## src/rtl/move_sequencer_if.sv

```systemverilog
`default_nettype none
// ============================================================================
//  Module      : move_sequencer_if
//  Description : Bus bundle between the move sequencer and its neighbours:
//                command store read port, map read port, fog-of-war bitmap
//                set port and the display-writer request/acknowledge pair.
//  Ports       : master modport = sequencer side (drives strobes/addresses)
//                slave  modport = memory / display side (returns data/ack)
//  Revision    : 1.0  initial release
// ============================================================================
interface move_sequencer_if;
   // command store
   logic        cmd_rd;
   logic [15:0] cmd_addr;
   logic        cmd_valid;
   logic [15:0] cmd_data;
   // map array
   logic        map_rd;
   logic [6:0]  map_addr;
   logic [15:0] map_data;
   // reveal bitmap
   logic        reveal_we;
   logic [6:0]  reveal_addr;
   // display writer
   logic        disp_req;
   logic        disp_ack;

   modport master (
      output cmd_rd, cmd_addr,
      input  cmd_valid, cmd_data,
      output map_rd, map_addr,
      input  map_data,
      output reveal_we, reveal_addr,
      output disp_req,
      input  disp_ack
   );

   modport slave (
      input  cmd_rd, cmd_addr,
      output cmd_valid, cmd_data,
      input  map_rd, map_addr,
      output map_data,
      input  reveal_we, reveal_addr,
      input  disp_req,
      output disp_ack
   );
endinterface
`default_nettype wire

```

## src/rtl/move_sequencer.sv

```systemverilog
`default_nettype none
// ============================================================================
//  Module      : move_sequencer
//  Description : Sequenced controller for the 10x10 dungeon datapath. Fetches
//                a command, bounds-checks the move, reads the target map tile,
//                updates the player cell, sweeps the 12-cell fog-of-war reveal
//                pattern into the bitmap and hands off to the display writer.
//  Ports       : clk       system clock
//                rst_n     synchronous active-low reset
//                start     begin sequencing (honoured in IDLE only)
//                bus       master side of move_sequencer_if
//                pos       current player cell (registered)
//                eip       next command index (registered)
//                busy      high outside IDLE/HALT
//                bump      one-cycle pulse on a blocked move
//                at_exit   sticky, player stands on the exit tile
//  Revision    : 1.0  initial release
// ============================================================================
module move_sequencer #(
   parameter int unsigned START_POS = 50,
   parameter int unsigned WALL_CODE = 5,
   parameter int unsigned EXIT_CODE = 3
) (
   input  wire logic          clk,
   input  wire logic          rst_n,
   input  wire logic          start,
   move_sequencer_if.master   bus,
   output logic [6:0]         pos,
   output logic [15:0]        eip,
   output logic               busy,
   output logic               bump,
   output logic               at_exit
);

   localparam logic [6:0]  c_start_pos = 7'(START_POS);
   localparam logic [15:0] c_wall_code = 16'(WALL_CODE);
   localparam logic [15:0] c_exit_code = 16'(EXIT_CODE);
   localparam logic [3:0]  c_last_idx  = 4'd11;

   typedef enum logic [2:0] {
      S_IDLE     = 3'd0,
      S_REVEAL   = 3'd1,
      S_DISPLAY  = 3'd2,
      S_FETCH    = 3'd3,
      S_CMD_WAIT = 3'd4,
      S_MAP_WAIT = 3'd5,
      S_MOVE     = 3'd6,
      S_HALT     = 3'd7
   } state_t;

   state_t      r_state;
   state_t      w_next;
   logic [6:0]  r_pos;
   logic [15:0] r_eip;
   logic [6:0]  r_target;
   logic [3:0]  r_idx;
   logic        r_bump;
   logic        r_at_exit;

   // decoded control from the next-state process
   logic        w_eip_inc;
   logic        w_latch_target;
   logic        w_pos_update;
   logic        w_set_exit;
   logic        w_bump_set;

   // grid coordinates of the current cell
   logic [3:0]  w_row;
   logic [3:0]  w_col;

   // command decode
   logic        w_is_move;
   logic        w_oob;
   logic [6:0]  w_target;

   // reveal sweep
   logic signed [4:0] w_dr;
   logic signed [4:0] w_dc;
   logic signed [4:0] w_nrow;
   logic signed [4:0] w_ncol;
   logic        w_reveal_ok;
   logic [6:0]  w_reveal_addr;

   assign w_row = 4'(r_pos / 7'd10);
   assign w_col = 4'(r_pos % 7'd10);

   // ------------------------------------------------------------------
   // Command decode: target cell and edge test for the command word
   // currently presented on cmd_data.
   // ------------------------------------------------------------------
   always_comb begin
      w_is_move = 1'b0;
      w_oob     = 1'b0;
      w_target  = r_pos;
      case (bus.cmd_data)
         16'd1: begin
            w_is_move = 1'b1;
            w_oob     = (w_col == 4'd9);
            w_target  = r_pos + 7'd1;
         end
         16'd2: begin
            w_is_move = 1'b1;
            w_oob     = (w_col == 4'd0);
            w_target  = r_pos - 7'd1;
         end
         16'd3: begin
            w_is_move = 1'b1;
            w_oob     = (w_row == 4'd0);
            w_target  = r_pos - 7'd10;
         end
         16'd4: begin
            w_is_move = 1'b1;
            w_oob     = (w_row == 4'd9);
            w_target  = r_pos + 7'd10;
         end
         default: begin
            w_is_move = 1'b0;
         end
      endcase
   end

   // ------------------------------------------------------------------
   // Reveal pattern as (row, col) deltas so that an offset which would
   // wrap into the neighbouring row is rejected rather than written.
   // Order: -20,-11,-10,-9,-2,-1,+1,+2,+9,+10,+11,+20
   // ------------------------------------------------------------------
   always_comb begin
      w_dr = 5'sd0;
      w_dc = 5'sd0;
      case (r_idx)
         4'd0:  begin w_dr = -5'sd2; w_dc =  5'sd0; end
         4'd1:  begin w_dr = -5'sd1; w_dc = -5'sd1; end
         4'd2:  begin w_dr = -5'sd1; w_dc =  5'sd0; end
         4'd3:  begin w_dr = -5'sd1; w_dc =  5'sd1; end
         4'd4:  begin w_dr =  5'sd0; w_dc = -5'sd2; end
         4'd5:  begin w_dr =  5'sd0; w_dc = -5'sd1; end
         4'd6:  begin w_dr =  5'sd0; w_dc =  5'sd1; end
         4'd7:  begin w_dr =  5'sd0; w_dc =  5'sd2; end
         4'd8:  begin w_dr =  5'sd1; w_dc = -5'sd1; end
         4'd9:  begin w_dr =  5'sd1; w_dc =  5'sd0; end
         4'd10: begin w_dr =  5'sd1; w_dc =  5'sd1; end
         4'd11: begin w_dr =  5'sd2; w_dc =  5'sd0; end
         default: begin w_dr = 5'sd0; w_dc = 5'sd0; end
      endcase
   end

   assign w_nrow        = $signed({1'b0, w_row}) + w_dr;
   assign w_ncol        = $signed({1'b0, w_col}) + w_dc;
   assign w_reveal_ok   = !w_nrow[4] && (w_nrow <= 5'sd9) &&
                          !w_ncol[4] && (w_ncol <= 5'sd9);
   assign w_reveal_addr = 7'(w_nrow[3:0]) * 7'd10 + 7'(w_ncol[3:0]);

   // ------------------------------------------------------------------
   // Next-state and strobe decode. Every strobe is a pure function of the
   // state, so at most one of them is ever high and reset drops them all
   // on the very next cycle.
   // ------------------------------------------------------------------
   always_comb begin
      w_next          = r_state;
      w_eip_inc       = 1'b0;
      w_latch_target  = 1'b0;
      w_pos_update    = 1'b0;
      w_set_exit      = 1'b0;
      w_bump_set      = 1'b0;
      bus.cmd_rd      = 1'b0;
      bus.map_rd      = 1'b0;
      bus.reveal_we   = 1'b0;
      bus.disp_req    = 1'b0;

      case (r_state)
         S_IDLE: begin
            if (start) begin
               w_next = S_REVEAL;
            end
         end

         S_REVEAL: begin
            bus.reveal_we = w_reveal_ok;
            if (r_idx == c_last_idx) begin
               w_next = S_DISPLAY;
            end
         end

         S_DISPLAY: begin
            bus.disp_req = 1'b1;
            if (bus.disp_ack) begin
               w_next = r_at_exit ? S_HALT : S_FETCH;
            end
         end

         S_FETCH: begin
            bus.cmd_rd = 1'b1;
            w_next     = S_CMD_WAIT;
         end

         S_CMD_WAIT: begin
            if (!bus.cmd_valid) begin
               // nothing queued yet: poll the same index again
               w_next = S_FETCH;
            end else begin
               w_eip_inc = 1'b1;
               if (!w_is_move) begin
                  w_next = S_REVEAL;
               end else if (w_oob) begin
                  w_bump_set = 1'b1;
                  w_next     = S_REVEAL;
               end else begin
                  w_latch_target = 1'b1;
                  w_next         = S_MAP_WAIT;
               end
            end
         end

         // The map read is issued from the latched target, so the tile
         // arrives in MOVE, one cycle after the strobe.
         S_MAP_WAIT: begin
            bus.map_rd = 1'b1;
            w_next     = S_MOVE;
         end

         S_MOVE: begin
            if (bus.map_data == c_wall_code) begin
               w_bump_set = 1'b1;
            end else begin
               w_pos_update = 1'b1;
               w_set_exit   = (bus.map_data == c_exit_code);
            end
            w_next = S_REVEAL;
         end

         S_HALT: begin
            w_next = S_HALT;
         end

         default: begin
            w_next = S_IDLE;
         end
      endcase
   end

   // ------------------------------------------------------------------
   // State and datapath registers
   // ------------------------------------------------------------------
   always_ff @(posedge clk) begin
      if (!rst_n) begin
         r_state   <= S_IDLE;
         r_pos     <= c_start_pos;
         r_eip     <= 16'd0;
         r_target  <= 7'd0;
         r_idx     <= 4'd0;
         r_bump    <= 1'b0;
         r_at_exit <= 1'b0;
      end else begin
         r_state <= w_next;
         r_bump  <= w_bump_set;
         if (w_eip_inc) begin
            r_eip <= r_eip + 16'd1;
         end
         if (w_latch_target) begin
            r_target <= w_target;
         end
         if (w_pos_update) begin
            r_pos <= r_target;
         end
         if (w_set_exit) begin
            r_at_exit <= 1'b1;
         end
         // sweep index runs 0..11 while in REVEAL and parks at 0 otherwise
         if (r_state == S_REVEAL && r_idx != c_last_idx) begin
            r_idx <= r_idx + 4'd1;
         end else begin
            r_idx <= 4'd0;
         end
      end
   end

   assign bus.cmd_addr    = r_eip;
   assign bus.map_addr    = r_target;
   assign bus.reveal_addr = w_reveal_addr;

   assign pos     = r_pos;
   assign eip     = r_eip;
   assign bump    = r_bump;
   assign at_exit = r_at_exit;
   assign busy    = (r_state != S_IDLE) && (r_state != S_HALT);

endmodule
`default_nettype wire

```

## src/flat_wrapper.sv

```systemverilog
// flat-port wrapper written by rule: the top's interface ports become plain ports
module move_sequencer_flat 
#(
   parameter int unsigned START_POS = 50,
   parameter int unsigned WALL_CODE = 5,
   parameter int unsigned EXIT_CODE = 3
)
  (clk, rst_n, start, pos, eip, busy, bump, at_exit, bus_cmd_rd, bus_cmd_addr, bus_cmd_valid, bus_cmd_data, bus_map_rd, bus_map_addr, bus_map_data, bus_reveal_we, bus_reveal_addr, bus_disp_req, bus_disp_ack);
  move_sequencer_if bus_i ();
  input  wire logic clk;
  input  wire logic rst_n;
  input  wire logic start;
  output logic [6:0] pos;
  output logic [15:0] eip;
  output logic busy;
  output logic bump;
  output logic at_exit;
  output wire logic [$bits(bus_i.cmd_rd)-1:0] bus_cmd_rd;
  output wire logic [$bits(bus_i.cmd_addr)-1:0] bus_cmd_addr;
  input wire logic [$bits(bus_i.cmd_valid)-1:0] bus_cmd_valid;
  input wire logic [$bits(bus_i.cmd_data)-1:0] bus_cmd_data;
  output wire logic [$bits(bus_i.map_rd)-1:0] bus_map_rd;
  output wire logic [$bits(bus_i.map_addr)-1:0] bus_map_addr;
  input wire logic [$bits(bus_i.map_data)-1:0] bus_map_data;
  output wire logic [$bits(bus_i.reveal_we)-1:0] bus_reveal_we;
  output wire logic [$bits(bus_i.reveal_addr)-1:0] bus_reveal_addr;
  output wire logic [$bits(bus_i.disp_req)-1:0] bus_disp_req;
  input wire logic [$bits(bus_i.disp_ack)-1:0] bus_disp_ack;
  assign bus_cmd_rd = bus_i.cmd_rd;
  assign bus_cmd_addr = bus_i.cmd_addr;
  assign bus_i.cmd_valid = bus_cmd_valid;
  assign bus_i.cmd_data = bus_cmd_data;
  assign bus_map_rd = bus_i.map_rd;
  assign bus_map_addr = bus_i.map_addr;
  assign bus_i.map_data = bus_map_data;
  assign bus_reveal_we = bus_i.reveal_we;
  assign bus_reveal_addr = bus_i.reveal_addr;
  assign bus_disp_req = bus_i.disp_req;
  assign bus_i.disp_ack = bus_disp_ack;
  move_sequencer #(.START_POS(START_POS), .WALL_CODE(WALL_CODE), .EXIT_CODE(EXIT_CODE)) u_core (.clk(clk), .rst_n(rst_n), .start(start), .bus(bus_i), .pos(pos), .eip(eip), .busy(busy), .bump(bump), .at_exit(at_exit));
endmodule
```

## config.mk

```make
export PLATFORM = ihp-sg13g2
export DESIGN_NAME = move_sequencer_flat
export DESIGN_NICKNAME = d
export VERILOG_FILES = /design/src/rtl/move_sequencer_if.sv /design/src/rtl/move_sequencer.sv /design/src/flat_wrapper.sv
export SDC_FILE = /design/constraint.sdc
export NUM_CORES = 1
export LEC_CHECK = 0
export ABC_CLOCK_PERIOD_IN_PS = 2000
export CAP_MARGIN = 10
export CELL_PAD_IN_SITES_DETAIL_PLACEMENT = 1
export CELL_PAD_IN_SITES_GLOBAL_PLACEMENT = 1
export CORE_UTILIZATION = 44
export DETAILED_ROUTE_END_ITERATION = 8
export DONT_BUFFER_PORTS = 1
export GPL_ROUTABILITY_DRIVEN = 1
export PLACE_DENSITY = 0.91
export SYNTH_ARGS = -nofsm -noshare
export SYNTH_HDL_FRONTEND = slang
export SYNTH_SLANG_ARGS = --single-unit
```

## constraint.sdc

```tcl
create_clock -name clk -period 2 [get_ports clk]
set_input_delay 0.2 -clock clk [delete_from_list [all_inputs] [get_ports clk]]
set_output_delay 0.2 -clock clk [all_outputs]
set_load 0.01 [all_outputs]
```

---- Word-level counts from Yosys, hierarchy flattened ----
Memories as Yosys holds them, arrays and structs flattened. A register that Yosys moved wholly into a read port is not among the register bits.
Cells that the tools add are included.
Widths: inputs -> output; s select.
storage, ports and cells
  bits in registers ....................... 39
  memory bits (read-only) ................. 160
  input bits .............................. 37
  output and inout bits ................... 60
  logic and storage cells ................. 88
  memories kept ........................... 1
memory list
  name              depth  width  read ports  clocked after Yosys merged registers in  write ports  RTL line               source
  (name not given)  16     10     1           1                                        0            move_sequencer.sv:130  case (r_idx)
operators by class
  add/subtract/negate cells ............... 9
  multiply operators ...................... 1
  divide/modulo/power cells ............... 2
  magnitude comparators ................... 2
  equal/unequal tests ..................... 21
  muxes and demuxes ....................... 31
  reduce and logical (&&, ||, !) cells .... 14
operator list
  kind                   count
  $eq 16x2->1 const B    3
  $eq 16x3->1 const B    2
  $pmux 7 s4             1
  $pmux 3 s8             1
  $mux 3                 7
  $mux 1                 19
  $add 16x1->16 const B  1
  $eq 16x1->1 const B    1
  $eq 3x3->1 const B     4
  $eq 4x4->1 const B     3
  $add 5x5->5            2
  $le 5x5->1 const B     2
  $logic_not 4->1        2
  $add 7x1->7 const B    1
  $add 7x4->7            1
  $add 7x4->7 const B    1
  $div 7x4->7 const B    1
  $mod 7x4->7 const B    1
  $sub 7x1->7 const B    1
  $sub 7x4->7 const B    1
  $eq 3x2->1 const B     2
  $mul 4x3->6 const B    1
  $logic_and 1x1->1      5
  $add 4x1->4 const B    1
  14 further kinds       16

---- Depth between registers and ports, before layout ----
  word-level depth ........................ 7
  gate-level depth with buffers ........... 16
  gate-level depth less buffers ........... 12

---- Least setup slack after synthesis ----
No wires, ideal clock.
  path kind ............................... register -> output
  start ................................... register u_core.r_pos[6] (netlist: u_core.pos[6])
  end ..................................... output port bus_reveal_addr[5]
  data arrival time ....................... 1.993 ns
  data required time ...................... 1.800 ns
  setup slack ............................. -0.193 ns
  stages on the path, launching flop included .. 16
  path buffers ............................ 3
  path through ............................ dfrbpq_1 -> buf_16 -> nand2b_1 -> buf_4 -> nor4_1 -> a221oi_1 -> nand3_1 -> buf_4 -> nand2_2 -> o21ai_1 -> mux2_1 -> nor4_2 -> and3_1 -> a22oi_1 -> a21o_1 -> nand3_1
on the way
  word-level cells in the longest chain between the ends .. 4
  elaborated cells between the ends (all ways) .. 6
  classes of those cells .................. 3 x add/sub; 1 x mul; 2 x div
RTL lines
  what                    RTL line               source
  from (decl)             move_sequencer.sv:53   logic [6:0] r_pos;
  from (signal assigned)  move_sequencer.sv:247  r_pos <= c_start_pos;
  from (signal assigned)  move_sequencer.sv:263  r_pos <= r_target;
  $div 7x4->7             move_sequencer.sv:84   assign w_row = 4'(r_pos / 7'd10);
  $add 5x5->5             move_sequencer.sv:147  assign w_nrow = $signed({1'b0, w_row}) + w_dr;
  $mul 4x3->6             move_sequencer.sv:151  assign w_reveal_addr = 7'(w_nrow[3:0]) * 7'd10 + 7'(w_ncol[3:0]);
  $add 7x4->7 *           move_sequencer.sv:151
  to (decl)               flat_wrapper.sv:26     output wire logic [$bits(bus_i.reveal_addr)-1:0] bus_reveal_addr;
Mark *: on every way between the ends. The rest lies on a longest branch, timed or not.

---- Worst setup path after layout ----
  start ................................... register u_core.r_pos[4] (netlist: u_core.pos[4])
  end ..................................... output port bus_reveal_addr[5]
The elaborated chain is that of the path after synthesis.

==> impl_metrics.csv <==
group,metric,value,unit
timing,fmax,0.383,GHz
floorplanning,start_util,0.452,
floorplanning,die_w,162,um
yosys,seq_area_frac_synth,0.308,
clocking,clock_path_buffers,2,
routing,drtPass1Iterations,4,
finish,layout.cells.non_filler,717,
status,failed_checks,"negative setup slack",
routing,dr_wl_metal4,1190,um
finish,syn2layout_area_growth,22.0,%
finish,utilization,0.552,
floorplanning,dieArea,0.0264,mm^2
finish,nets,749,
finish,fillCellCount,1198,
worst_setup_path,cp-start-kind,"flip-flop",
global_routing,antenna_found_initial,0,
timing,final-hold-violation-count,0,
timing,finalSetupTns,-2.94,ns
worst_setup_path,cp-end-kind,"output port",
worst_setup_path,critPathKind,"reg2out",
status,status,"finished, violations left",
floorplanning,floorplan.core_area,0.0158,mm^2
global_routing,grt_pass1_wl,29800,um
timing,min_period,2.61,ns
finish,layout_commonest_cell,"buf_1",
timing,worst_hold_slack,0.0556,ns
finish,antenna_cells,0,
yosys,synth_area,0.00715,mm^2
routing,ant_nets,0,
clocking,htree_num_levels,3,
clocking,ctsHoldBuffers,0,
pwr,max-vdd-ir-drop,3550,uV
worst_setup_path,path_common_cell,"buf_2",
worst_setup_path,r2r_end,"u_core.bump$_SDFF_PN0_",
timing,setup_viol,12,
worst_setup_path,path_max_fanout,7,
worst_hold_path,min_path_type,"in2reg",
place,hpwlAfterDp,14700,um
yosys,synthCells,558,
timing,fin_crit_sh,1.30,
worst_setup_path,crit_chain,"buf_2 -> buf_8 -> nor2_2 -> buf_8 -> and3_1 -> o21ai_1 -> buf_2 -> a21oi_2 -> nor3_2 -> o21ai_1 -> buf_1 -> nand2_2 -> buf_2 -> inv_1 -> and3_1 -> a22oi_1 -> a21o_1 -> nand3_1 -> buf_4",
timing,slew_viol_final,0,
clocking,clk_latency,0.23,ns
routing,wl_per_cell,28.0,um
clocking,cts_buffers,9,
routing,viasPerCell,6.28,
yosys,synthDistinctLibCells,37,
routing,wirelength,20100,um
place,dp_cells,658,
worst_setup_path,crit_slowest_cell,"dfrbpq_2",
routing,wl_metal3,7670,um
finish,most-common-layout-cells,"122 x buf_1, 54 x nor2_1, 46 x nand2_1, 45 x tiehi, 44 x o21ai_1",
worst_setup_path,r2r_cells,17,
pwr,p_per_area,215,mW/mm^2
yosys,ys_warn_count,1,
timing,skew,0.00847,ns
global_routing,grt-ovfl-total,0,
global_routing,grt_max_degree,10,
clocking,clkSlewWorstSetupHoldPaths,0.05,ns
routing,route.detailed.drc,0,
worst_setup_path,cp-endpoint,"bus_reveal_addr[5]",
pwr,p_leak,0.397,uW
floorplanning,rows,33,
floorplanning,ioPinCount,97,
worst_setup_path,rr_startpoint,"u_core.pos[3]$_SDFFE_PN0P_",
timing,drv_fanout,0,
yosys,ys_ff_latch,45,
place,portBuffers,0,
routing,vias,4506,
pwr,totalPowerFinal,1880,uW
timing,worst_pin_slew,0.375,ns
floorplanning,die_y,162,um
run,drv_cap,0,
worst_setup_path,cp.arrival,2.41,ns
worst_setup_path,critPathRequiredTime,1.80,ns
place,place.gp.congestion,0.633,
floorplanning,tapCellCount,0,
global_routing,grt_use_total,0.0970,
timing,fin_ws,-0.609,ns
routing,wl_metal2,11200,um
worst_setup_path,critPathMaxStageDelay,0.20,ns
global_routing,grt_pass1_vias,4452,
clocking,cts_sinks,45,
worst_setup_path,rrSetupSlack,-0.03,ns
yosys,synth_area_per_cell,12.8,um^2
finish,drive_above_1_share,0.141,
worst_setup_path,critPathLaunch,"u_core.pos[4]$_SDFFE_PN1P_",
clocking,cts_tree,"done",
timing,grt_setup_unrepaired,"yes",
routing,drt_iter0_markers,378,
timing,max_slew_margin,0.850,
clocking,root_buffer,"buf_4",
[synthesized netlist by cell type (all sizes together)]
cell type / instances / share of area
xnor2: 38 / 0.077
and3: 8 / 0.014
xor2: 10 / 0.020
nor3: 23 / 0.029
nor2b: 16 / 0.020
mux2: 7 / 0.018
nand4: 5 / 0.0076
nand2: 49 / 0.050
a22oi: 14 / 0.021
a221oi: 9 / 0.018
or4: 1 / 0.0020
o21ai: 44 / 0.056
or2: 4 / 0.0053
and2: 8 / 0.010
nor4: 12 / 0.021
a21oi: 50 / 0.063
or3: 1 / 0.0018
nand3b: 2 / 0.0036
nand3: 27 / 0.034
inv: 25 / 0.019
tiehi: 1 / 0.0010
a21o: 9 / 0.016
nor2: 62 / 0.063
and4: 6 / 0.012
buf: 59 / 0.075
dfrbpq: 45 / 0.31
nand2b: 23 / 0.030
[final cells by class]
class | instances | area [um^2] | area share
inverters | 25 | 138 | 0.0158
tie cells | 45 | 327 | 0.0374
multi-input cells | 428 | 4460 | 0.511
clock buffers | 13 | 160 | 0.0183
repair buffers | 158 | 1410 | 0.162
clock inverters | 3 | 16.3 | 0.00187
flip-flops and latches | 45 | 2210 | 0.254
[how the worst min path moves through the flow]
stage / startpoint / depth (start not counted) / to / slack, ns
2_1_floorplan: u_core.at_exit$_SDFFE_PN0P_ / 2 / u_core.at_exit$_SDFFE_PN0P_ / 0.30
3_3_place_gp: rst_n / 1 / u_core.pos[1]$_SDFFE_PN1P_ / 0.29
3_5_place_dp: rst_n / 1 / u_core.pos[1]$_SDFFE_PN1P_ / 0.29
4_1_cts: rst_n / 1 / u_core.pos[1]$_SDFFE_PN1P_ / 0.04
5_1_grt: rst_n / 1 / u_core.pos[5]$_SDFFE_PN1P_ / 0.03
6_report: rst_n / 1 / u_core.pos[5]$_SDFFE_PN1P_ / 0.06
[per-stage QoR]
stage	setup slack, ns	instance area, um^2
after floorplan	-0.165	7480
after global placement	-0.128	7870
after detailed placement	-0.364	7870
after CTS	-0.453	8420
after global routing	-0.788	8720
final	-0.609	8720
[logic make-up (layout without fill, tap and decap cells)]
kind of cell | Yosys count | in the layout | share of synthesized area
compound gates | 126 | 126 | 0.175
xor+xnor | 48 | 48 | 0.0975
buf+inv | 84 | 199 | 0.0947
flops | 45 | 45 | 0.308
mux | 7 | 7 | 0.0178
other cells | 1 | 45 | 0.00102
simple gates | 247 | 247 | 0.306
[repair_timing]
item / CTS / global route
gates resized for setup: 39 / 37
setup buffers: 25 / 21
pin swaps: 30 / 31
setup endpoints to repair: 14 / 17
[worst max-delay path, delay by kind of cell, from the launching register on]
family	cells	cell delay [ns]
buf+inv	8	0.75
compound gates	5	0.63
flops	1	0.20
simple gates	6	0.59
[registers in the layout, indices dropped and copies added (netlist names)]
signal,flops
u_core.at_exit,1
u_core.bump,1
u_core.bus.cmd_addr,16
u_core.bus.map_addr,7
u_core.pos,7
u_core.r_idx,4
u_core.r_state,3
u_core.w_dc,3
u_core.w_dr,3
[metal layers]
| layer | track usage | share of wire | vias up |
|---|---|---|---|
| Metal1 | - | - | 2194 |
| Metal2 | 0.273 | 0.56 | 2122 |
| Metal3 | 0.129 | 0.38 | 186 |
| Metal4 | 0.00327 | 0.059 | 4 |
| Metal5 | 0 | 0.00075 | - |
[report_power, final]
group          internal (uW)  switching, uW  total (uW)
Sequential              1210           8.01        1220
Combinational            102            139         241
Clock                    193            220         413
Total                   1510            367        1880
Note: power is estimated with default switching activity, not from simulation.
